[config.mk]
export PLATFORM = ihp-sg13g2
export DESIGN_NAME = mux_read_arbiter
export DESIGN_NICKNAME = d
export VERILOG_FILES = /design/src/rtl/mux_read_arbiter.sv
export SDC_FILE = /design/constraint.sdc
export NUM_CORES = 1
export LEC_CHECK = 0
export BUFFER_PORTS_ARGS = -buffer_cell sg13g2_buf_2
export CAP_MARGIN = 15
export CORE_MARGIN = 24
export CORE_UTILIZATION = 45
export CTS_BUF_LIST = sg13g2_buf_4 sg13g2_buf_8
export CTS_CLUSTER_SIZE = 6
export DETAILED_ROUTE_END_ITERATION = 10
export GPL_TIMING_DRIVEN = 0
export PLACE_DENSITY = 0.79
export SYNTH_ARGS = -nofsm -noshare
export SYNTH_HDL_FRONTEND = slang
export SYNTH_SLANG_ARGS = --single-unit
[constraint.sdc]
create_clock -name clk_i -period 1.8 [get_ports clk_i]
set_clock_uncertainty 0.2 [all_clocks]
set_input_delay 0.09 -clock clk_i [delete_from_list [all_inputs] [get_ports clk_i]]
set_output_delay 0.09 -clock clk_i [all_outputs]
set_load 0.1 [all_outputs]
[src/rtl/mux_read_arbiter.sv]
// -----------------------------------------------------------------------------
// mux_read_arbiter
//
// Shares the single read port of a 512-entry (2**ADDR) table mux among NREQ
// read clients (fetch, operand read, debug, ...). Each cycle at most one
// requester is granted in round-robin order. The granted index is registered
// onto sel_o. The mux output, which settles combinationally from sel_o, is
// captured one cycle later into a response register. That register is returned
// together with the ID of the requester that owns it.
//
// Ports
//   clk_i        in   1            clock, rising edge
//   rst_ni       in   1            asynchronous reset, active-low
//   req_valid_i  in   NREQ         per-requester read request
//   req_addr_i   in   NREQ*ADDR    per-requester entry index (requester r in
//                                  bits [r*ADDR +: ADDR])
//   req_ready_o  out  NREQ         one-hot grant
//   sel_o        out  ADDR         registered select to the mux
//   mux_data_i   in   N            mux output, combinational from sel_o
//   rsp_valid_o  out  1            response register holds valid data
//   rsp_id_o     out  IDW          requester that owns the response
//   rsp_data_o   out  N            captured entry data
//   rsp_ready_i  in   1            consumer accepts the response
//
// Handshakes: a transfer happens on a rising edge where valid & ready are both
// high. A valid source keeps its payload stable until that transfer. ready may
// depend combinationally on valid. The request side has no obligation to keep
// valid asserted while it is not granted: dropping a request or changing its
// address before the grant has no side effects.
// -----------------------------------------------------------------------------
module mux_read_arbiter #(
    parameter int N    = 4,
    parameter int ADDR = 9,
    parameter int NREQ = 4,
    localparam int IDW = (NREQ > 1) ? $clog2(NREQ) : 1
) (
    input  logic                   clk_i,
    input  logic                   rst_ni,
    input  logic [NREQ-1:0]        req_valid_i,
    input  logic [NREQ*ADDR-1:0]   req_addr_i,
    output logic [NREQ-1:0]        req_ready_o,
    output logic [ADDR-1:0]        sel_o,
    input  logic [N-1:0]           mux_data_i,
    output logic                   rsp_valid_o,
    output logic [IDW-1:0]         rsp_id_o,
    output logic [N-1:0]           rsp_data_o,
    input  logic                   rsp_ready_i
);

    // Pipeline stage S1: an accepted request whose address is on sel_o. The
    // mux output for that address is settling during this cycle.
    logic           s1_valid;
    logic [IDW-1:0] s1_id;

    // Requester searched first in the next arbitration round.
    logic [IDW-1:0] rr_ptr;

    logic           adv_rsp;
    logic           adv_s1;
    logic           grant_en;
    logic           grant;
    logic [IDW-1:0] winner;
    logic [IDW-1:0] winner_next;
    logic [IDW:0]   cand;
    logic           found;

    // Advance rules. The response register frees up when empty or when
    // drained this cycle. S1 may move forward when it is empty or when the
    // response register can take its contents. A drain and a new capture in
    // the same cycle are allowed, so the stream has no bubble.
    assign adv_rsp  = !rsp_valid_o || rsp_ready_i;
    assign adv_s1   = !s1_valid || adv_rsp;
    // Grants are suppressed while reset is held. Otherwise a requester could
    // see a handshake that the reset then throws away.
    assign grant_en = adv_s1 && rst_ni;

    // Round-robin search starting at rr_ptr, wrapping NREQ-1 -> 0. cand is one
    // bit wider than an ID, so rr_ptr + i cannot overflow before the wrap.
    always_comb begin
        winner      = '0;
        found       = 1'b0;
        cand        = '0;
        req_ready_o = '0;
        for (int i = 0; i < NREQ; i++) begin
            cand = {1'b0, rr_ptr} + (IDW+1)'(i);
            if (cand >= (IDW+1)'(NREQ)) begin
                cand = cand - (IDW+1)'(NREQ);
            end
            if (!found && req_valid_i[cand[IDW-1:0]]) begin
                found  = 1'b1;
                winner = cand[IDW-1:0];
            end
        end
        if (grant_en && found) begin
            req_ready_o[winner] = 1'b1;
        end
    end

    assign grant = grant_en && found;

    // Pointer moves to the requester just after the winner, so the winner has
    // the lowest priority in the next round.
    assign winner_next = (winner == IDW'(NREQ-1)) ? '0 : winner + 1'b1;

    // Stage S1 and the select register.
    always_ff @(posedge clk_i or negedge rst_ni) begin
        if (!rst_ni) begin
            s1_valid <= 1'b0;
            s1_id    <= '0;
            sel_o    <= '0;
            rr_ptr   <= '0;
        end else begin
            if (grant) begin
                s1_valid <= 1'b1;
                s1_id    <= winner;
                sel_o    <= req_addr_i[int'(winner)*ADDR +: ADDR];
                rr_ptr   <= winner_next;
            end else if (adv_s1) begin
                // sel_o keeps its last value, so the mux input does not toggle
                // while idle.
                s1_valid <= 1'b0;
            end
        end
    end

    // Response register. mux_data_i belongs to the S1 entry because sel_o was
    // loaded on the same edge that filled S1.
    always_ff @(posedge clk_i or negedge rst_ni) begin
        if (!rst_ni) begin
            rsp_valid_o <= 1'b0;
            rsp_id_o    <= '0;
            rsp_data_o  <= '0;
        end else begin
            if (s1_valid && adv_rsp) begin
                rsp_valid_o <= 1'b1;
                rsp_id_o    <= s1_id;
                rsp_data_o  <= mux_data_i;
            end else if (adv_rsp) begin
                rsp_valid_o <= 1'b0;
            end
        end
    end

endmodule

==> results of run 1 <==
-- registers in the layout (all words and copies together) (netlist names) --
name,count
rsp_data_o,4
rsp_id_o,2
s1_id,2
s1_valid,1
rr_ptr,2
rsp_valid_o,1
sel_o,9
-- worst register-to-register path, stage by stage, from the launching register on --
cell	delay [ns]
dfrbpq_2	0.22
mux2_1	0.17
a221oi_1	0.16
buf_4	0.15
buf_1	0.15
mux4_1	0.27
mux2_1	0.12
-- cell usage after synthesis --
library cell,n
mux4_1,9
and2_1,2
buf_4,1
xnor2_1,1
nor3_1,1
nand3b_1,1
nand2b_1,5
nand2_1,3
a221oi_1,1
inv_4,1
a21oi_1,4
nor4_1,1
buf_16,1
nor2b_1,1
mux2_1,17
dfrbpq_1,21
a21o_1,2
inv_2,1
o21ai_1,2
nor2_1,2
buf_2,4
inv_1,1
nor2b_2,1
-- cell type report --
| class | instances | area (um2) |
|---|---|---|
| multi-input combinational | 53 | 925 |
| clock inverter | 3 | 16.3 |
| inverter | 3 | 23.6 |
| clock buffer | 5 | 72.6 |
| timing repair buffer | 81 | 822 |
| buffer | 6 | 96.2 |
| sequential | 21 | 1030 |
| fill | 205 | 1360 |
-- report_power, final --
group | internal [mW] | total [mW] | switching [mW]
registers | 0.846 | 0.906 | 0.0600
clock network | 0.107 | 0.208 | 0.101
logic | 0.407 | 1.09 | 0.685
total | 1.36 | 2.21 | 0.846
-- layer usage --
layer / up-vias / GRT usage (%) / routed length, um
Metal1: 507 / - / -
Metal5: - / 0 / 0
Metal3: 6 / 8.51 / 2370
Metal4: 0 / 0 / 13
Metal2: 439 / 14.0 / 3000
-- per-stage QoR --
step | cell area [um2] | hold slack [ns] | std cells | setup slack, ns
floorplan | 2070 | -0.0130 | 83 | 0.152
global placement | 2670 | 0.0813 | 149 | 0.219
detailed placement | 2720 | 0.0885 | 156 | -0.112
CTS | 2940 | 0.00252 | 170 | 0.00122
global route | 2990 | 0.0158 | 172 | 0.0126
finish | 2990 | 0.0128 | 172 | 0.0923
-- worst paths after layout --
path | to | cells after the start
worst max-delay path | req_ready_o[2] | 8
min in group asynchronous | s1_id[0] | 2
worst max register to register | sel_o[6] | 6
worst min register to register | rsp_valid_o | 1
worst min-delay path | s1_valid | 4
max in group asynchronous | sel_o[4] | 2
-- timing repair --
item | CTS | global route
gates resized for setup | 9 | 3
hold buffers | 5 | 1
setup endpoints to repair | 4 | 4
pin swaps | 0 | 1
endpoints found under the hold margin | 6 | 6
setup buffers | 2 | 2
-- cells by family (layout without fill, tap and decap cells) --
| logic type | after synthesis | count (layout) | share of synthesized area (%) |
|---|---|---|---|
| AND/OR/NAND/NOR | 17 | 17 | 7.48 |
| XOR/XNOR | 1 | 1 | 0.704 |
| buffers and inverters | 9 | 98 | 5.80 |
| flip-flops | 21 | 21 | 49.9 |
| multiplexers | 26 | 26 | 31.6 |
| AO/OA/AOI/OAI | 9 | 9 | 4.57 |
==> summary.md, run 1 <==
| Metric | Value |
|---|---|
| Drt drc | 0 |
| Clock Pin Slew Worst Setup and Hold Paths | 0.04 ns |
| Tcrit/Tclk final | 94.9% |
| First-pass GRT wire length | 7.84 mm |
| # IOs | 67 |
| Fin. Hold Viols | 0 |
| Netlist cell types | 23 |
| Clock Latency Late Sink | 0.19 ns |
| Hpwl dp | 4.52 mm |
| Pwr/cell area | 739 mW/mm2 |
| Lkg Pwr | 112 nW |
| CTS buffer count | 5 |
| CP Cell Sequence | a21oi_1, o21ai_1, a21oi_1, buf_2, buf_2, buf_2, and2_1, buf_4 |
| CTS Root Cell | buf_4 |
| Core Region | 0.00435 mm2 |
| Crit path buf inv count | 4 |
| Final WL | 5.38 mm |
| Row cnt | 17 |
| Fin nets | 218 |
| Most frequent CP cell | buf_2 |
| Final core area utilization | 68.7% |
| Mapped Area | 0.00206 mm2 |
| Worst Hold Class | input port to flop |
| Antenna violation net count after detailed routing | 0 |
| CP Class | flop to primary output |
| Ys Warns | 1 |
| Startpoint Class | flop |
| Final critical-path required period | 1.71 ns |
| Vias in the first global route | 1061 |
| Max_slew headroom | 90.6% |
| Cell taking the most area after synthesis | dfrbpq_1 |
| Setup_tns | 0 ns |
| Worst-Margin Slew | 0.237 ns |
| Syn nets | 130 |
| IO Port Bufs | 66 |
| Routed wire per std cell | 31.3 um |
| Initial antenna violation count | 0 |
| Outcome | completed |
| Most frequent cells in the layout | 68 x buf_2, 20 x dfrbpq_1, 17 x mux2_1, 9 x mux4_1, 8 x buf_4 |
| Crit Path Max Fanout | 8 |
| Gr usage total | 5.45% |
| Area fraction of the dominant cell type after synthesis | 49.9% |
| Synth area leaders | dfrbpq_1 50%, mux4_1 17%, mux2_1 15%, buf_16 2.2%, nand2b_1 2.2% |
| Vias/cell | 5.53 |
| Reg2reg setup slack | 0.25 ns |
| Pwr Total | 2.21 mW |
| Diode count | 0 |
| Required time worst endpoint | 1.51 ns |
| Die X | 116 um |
| Fin. max-slew vios | 0 |
| Top delay family on crit path | buffers and inverters |
| Worst path slowest cell | dfrbpq_2 |
| Fmax | 586 MHz |
| Total global routing overflow | 0 |
| First-pass detailed-route iteration total | 3 |
| Share of cells above drive strength 1 | 50.0% |
| Die area | 0.0134 mm2 |
| CP startpoint | rr_ptr[1] |
| H-tree Lvls | 2 |
| Worst vdd ir | 7.22 mV |
| CTS tree | built |
| Post-synthesis area per instance | 24.9 um2 |
| Gp weighted congestion | 0.553 |
| CTS sink count | 21 |
| Initial cell density of the core | 47.4% |
| Seq/Total Area, Yosys | 49.9% |
| Clk buf depth | 2 |
| Tap cells | 0 |
| FF-to-FF Start | rr_ptr[1] |
| Max_cap viols | 0 |
| Most common cell after layout, fill and taps aside | buf_2 |
| Max-fanout violation count | 0 |
| 1st-iter DRT viols | 40 |
| DIE HEIGHT | 116 um |
| CP Capture Type | primary output |
| # setup viols final | 0 |
| Pin count of the biggest net entering global routing | 9 |
| DR vias | 952 |
| Area growth syn-to-layout | 44.8% |
| RSZ-0062 raised after global routing | false |
| Mapped Cells | 83 |
| #FFs+latches synth | 21 |
| Hold Crit Start | req_valid_i[3] |
| CP max stage delay | 0.21 ns |
| WP data arrival | 1.42 ns |
Note: power is estimated with default switching activity, not from simulation.
==> inputs of run 2 (changes only) <==
HOLD_SLACK_MARGIN = 0.15   (was unset)
==> run 2 against run 1 <==
Total power is 14% higher. Die area stayed put. Sequential power is 0.8% lower. Non-clock buffer count is 56 higher. Via count is 36% higher. Largest power group unchanged. Highest routed layer unchanged.
==> summary.md, run 2 (same netlist as run 1, synthesis figures left out) <==
| Metric | Value |
|---|---|
| Routed wire per std cell | 33.1 um (+5.8%) |
| DIE HEIGHT | 116 um (unchanged) |
| Fin. max-slew vios | 0 (unchanged) |
| Crit Path Max Fanout | 8 (unchanged) |
| Max_slew headroom | 90.2% (-0.36 points) |
| Worst-Margin Slew | 0.246 ns (+0.00913 ns) |
| Largest registers | sel_o: 9 flops, rsp_data_o: 4 flops |
| Tap cells | 0 (unchanged) |
| Crit path buf inv count | 4 (unchanged) |
| Total global routing overflow | 0 (unchanged) |
| # fillers | 105 (-49%) |
| Most common cell after layout, fill and taps aside | buf_2 |
| Switching share of power | 36.6% (-1.7 points) |
| CP Class | flop to primary output |
| Outcome | completed |
| Initial antenna violation count | 0 (unchanged) |
| 1st-iter DRT viols | 127 (+220%) |
| Fin. Hold Viols | 0 (unchanged) |
| Tcrit/Tclk final | 97.8% (+2.9 points) |
| WP data arrival | 1.47 ns (+0.05 ns) |
| Clock Pin Slew Worst Setup and Hold Paths | 0.05 ns (about the same) |
| Vias in the first global route | 1340 (+26%) |
| CP max stage delay | 0.22 ns (about the same) |
| CP Cell Sequence | nand2b_1, a21oi_1, a21oi_1, buf_4, buf_2, buf_2, and2_1, buf_4 |
| Gp weighted congestion | 0.553 (unchanged) |
| Flop pwr share | 35.9% (-5.2 points) |
| DR vias | 1297 (+36%) |
| Vias/cell | 5.69 (+2.8%) |
| Die X | 116 um (unchanged) |
| Area growth syn-to-layout | 89.4% |
| Clk buf depth | 2 (unchanged) |
| Initial cell density of the core | 47.4% (unchanged) |
| Drt drc | 0 (unchanged) |
| Register area | 0.00103 mm2 (unchanged) |
| Max_cap viols | 0 (unchanged) |
| First-pass detailed-route iteration total | 4 (+1) |
| Antenna violation net count after detailed routing | 0 (unchanged) |
| Pwr Total | 2.50 mW (+14%) |
| Startpoint Class | flop |
| Largest Register | sel_o |
| Die area | 0.0134 mm2 (unchanged) |
| Core Region | 0.00435 mm2 (unchanged) |
| Pin count of the biggest net entering global routing | 9 (unchanged) |
| P_int | 1.59 mW (+17%) |
| Area post-placement | 0.00272 mm2 (unchanged) |
| Setup ws final | 0.0393 ns (-0.0530 ns) |
| Final WL | 7.55 mm (+40%) |
| Max reg flops | 9 (unchanged) |
| Lkg Pwr | 82.5 nW (-26%) |
| CTS Root Cell | buf_4 |
| Diode count | 0 (unchanged) |
| Clock Latency Late Sink | 0.19 ns (about the same) |
| Row cnt | 17 (unchanged) |
| # IOs | 67 (unchanged) |
| Worst vdd ir | 2.24 mV (-69%) |
| Gr usage total | 7.69% (+2.2 points) |
| Hold WS | 0.240 ns (+0.227 ns) |
| Area taken by multi-input logic gates | 925 um2 (unchanged) |
| IO Port Bufs | 66 (unchanged) |
| Worst path slowest cell | dfrbpq_1 |
| # setup viols final | 0 (unchanged) |
| Share of cells above drive strength 1 | 38.2% (-12 points) |
| First-pass GRT wire length | 10.9 mm (+40%) |
| Top delay family on crit path | buffers and inverters |
| CTS buffer count | 5 (unchanged) |
| Fmax | 568 MHz (-3.0%) |
| Most frequent cells in the layout | 68 x buf_2, 62 x dlygate4sd3_1, 20 x dfrbpq_1, 17 x mux2_1 |
| H-tree Lvls | 2 (unchanged) |
| Hpwl dp | 4.52 mm (unchanged) |
| Setup Slack @ Placement | -0.112 ns (unchanged) |
| Fin nets | 274 (+26%) |
| Max-fanout violation count | 0 (unchanged) |
| Combinational Power Share | 55.3% (+5.8 points) |
| CP Capture Type | primary output |
| CTS tree | built |
| Finished Cell Area | 0.00391 mm2 (+31%) |
| Required time worst endpoint | 1.51 ns (about the same) |
| Pwr/cell area | 641 mW/mm2 (-13%) |
| Final critical-path required period | 1.76 ns (+0.0530 ns) |
| CTS sink count | 21 (unchanged) |
| Worst Hold Class | input port to async pin |
| NetSw | 0.917 mW (+8.4%) |
| Clk pwr share | 8.8% (-0.6 points) |
## run 2: through the flow
step	setup TNS (ns)	std cells	util (%)
2_1_floorplan	0	83	-
3_5_place_dp	-0.240	156	62.6
4_1_cts	0	227	89.1
6_report	0	228	89.9
5_1_grt	-0.0145	228	89.9
3_3_place_gp	0	149	61.5
## run 2: final cells by class
| class | count | share of cell area, % |
|---|---|---|
| timing repair buffer | 137 | 44.5 |
| sequential | 21 | 26.4 |
| multi-input combinational | 53 | 23.7 |
| buffer | 6 | 2.60 |
| clock buffer | 5 | 1.86 |
| inverter | 3 | 0.604 |
| clock inverter | 3 | 0.418 |
## run 2: routing by layer
layer	up-vias	global-route usage, %	wire length, um
Metal1	617	-	-
Metal2	625	21.9	4170
Metal3	55	9.79	2850
Metal4	0	0.722	530
Metal5	-	0	0
## run 2: what timing repair did
item                                   CTS  global route
setup buffers                            2             1
gates resized for setup                  9             5
endpoints found under the hold margin   27             0
setup endpoints to repair                4             4
hold buffers                            62             0
pin swaps                                0             1
## run 2: path summary, 6_finish.rpt
path                           startpoint              to  slack [ns]  cells past startpoint
max                             rr_ptr[0]  req_ready_o[2]        0.04                      8
min                                rst_ni       rr_ptr[1]        0.24                      3
max reg2reg                     rr_ptr[0]        sel_o[8]        0.04                      7
min reg2reg                      s1_valid     rsp_id_o[0]        0.35                      2
max in group asynchronous          rst_ni        s1_valid        0.76                      4
min in group clk_i         req_valid_i[2]       rr_ptr[1]        0.27                      7
## run 2: tightest hold or removal path: stages
cell	delay [ns]
buf_2	0.05
buf_1	0.10
buf_1	0.23
## run 2: power by group through the flow
stage          Clock, mW  Sequential, mW  Combinational [mW]
2_1_floorplan          0            1.35               0.392
3_3_place_gp           0           0.910                1.03
3_5_place_dp           0           0.911                1.06
4_1_cts            0.216           0.897                1.34
5_1_grt            0.234           0.914                1.44
6_report           0.219           0.899                1.39
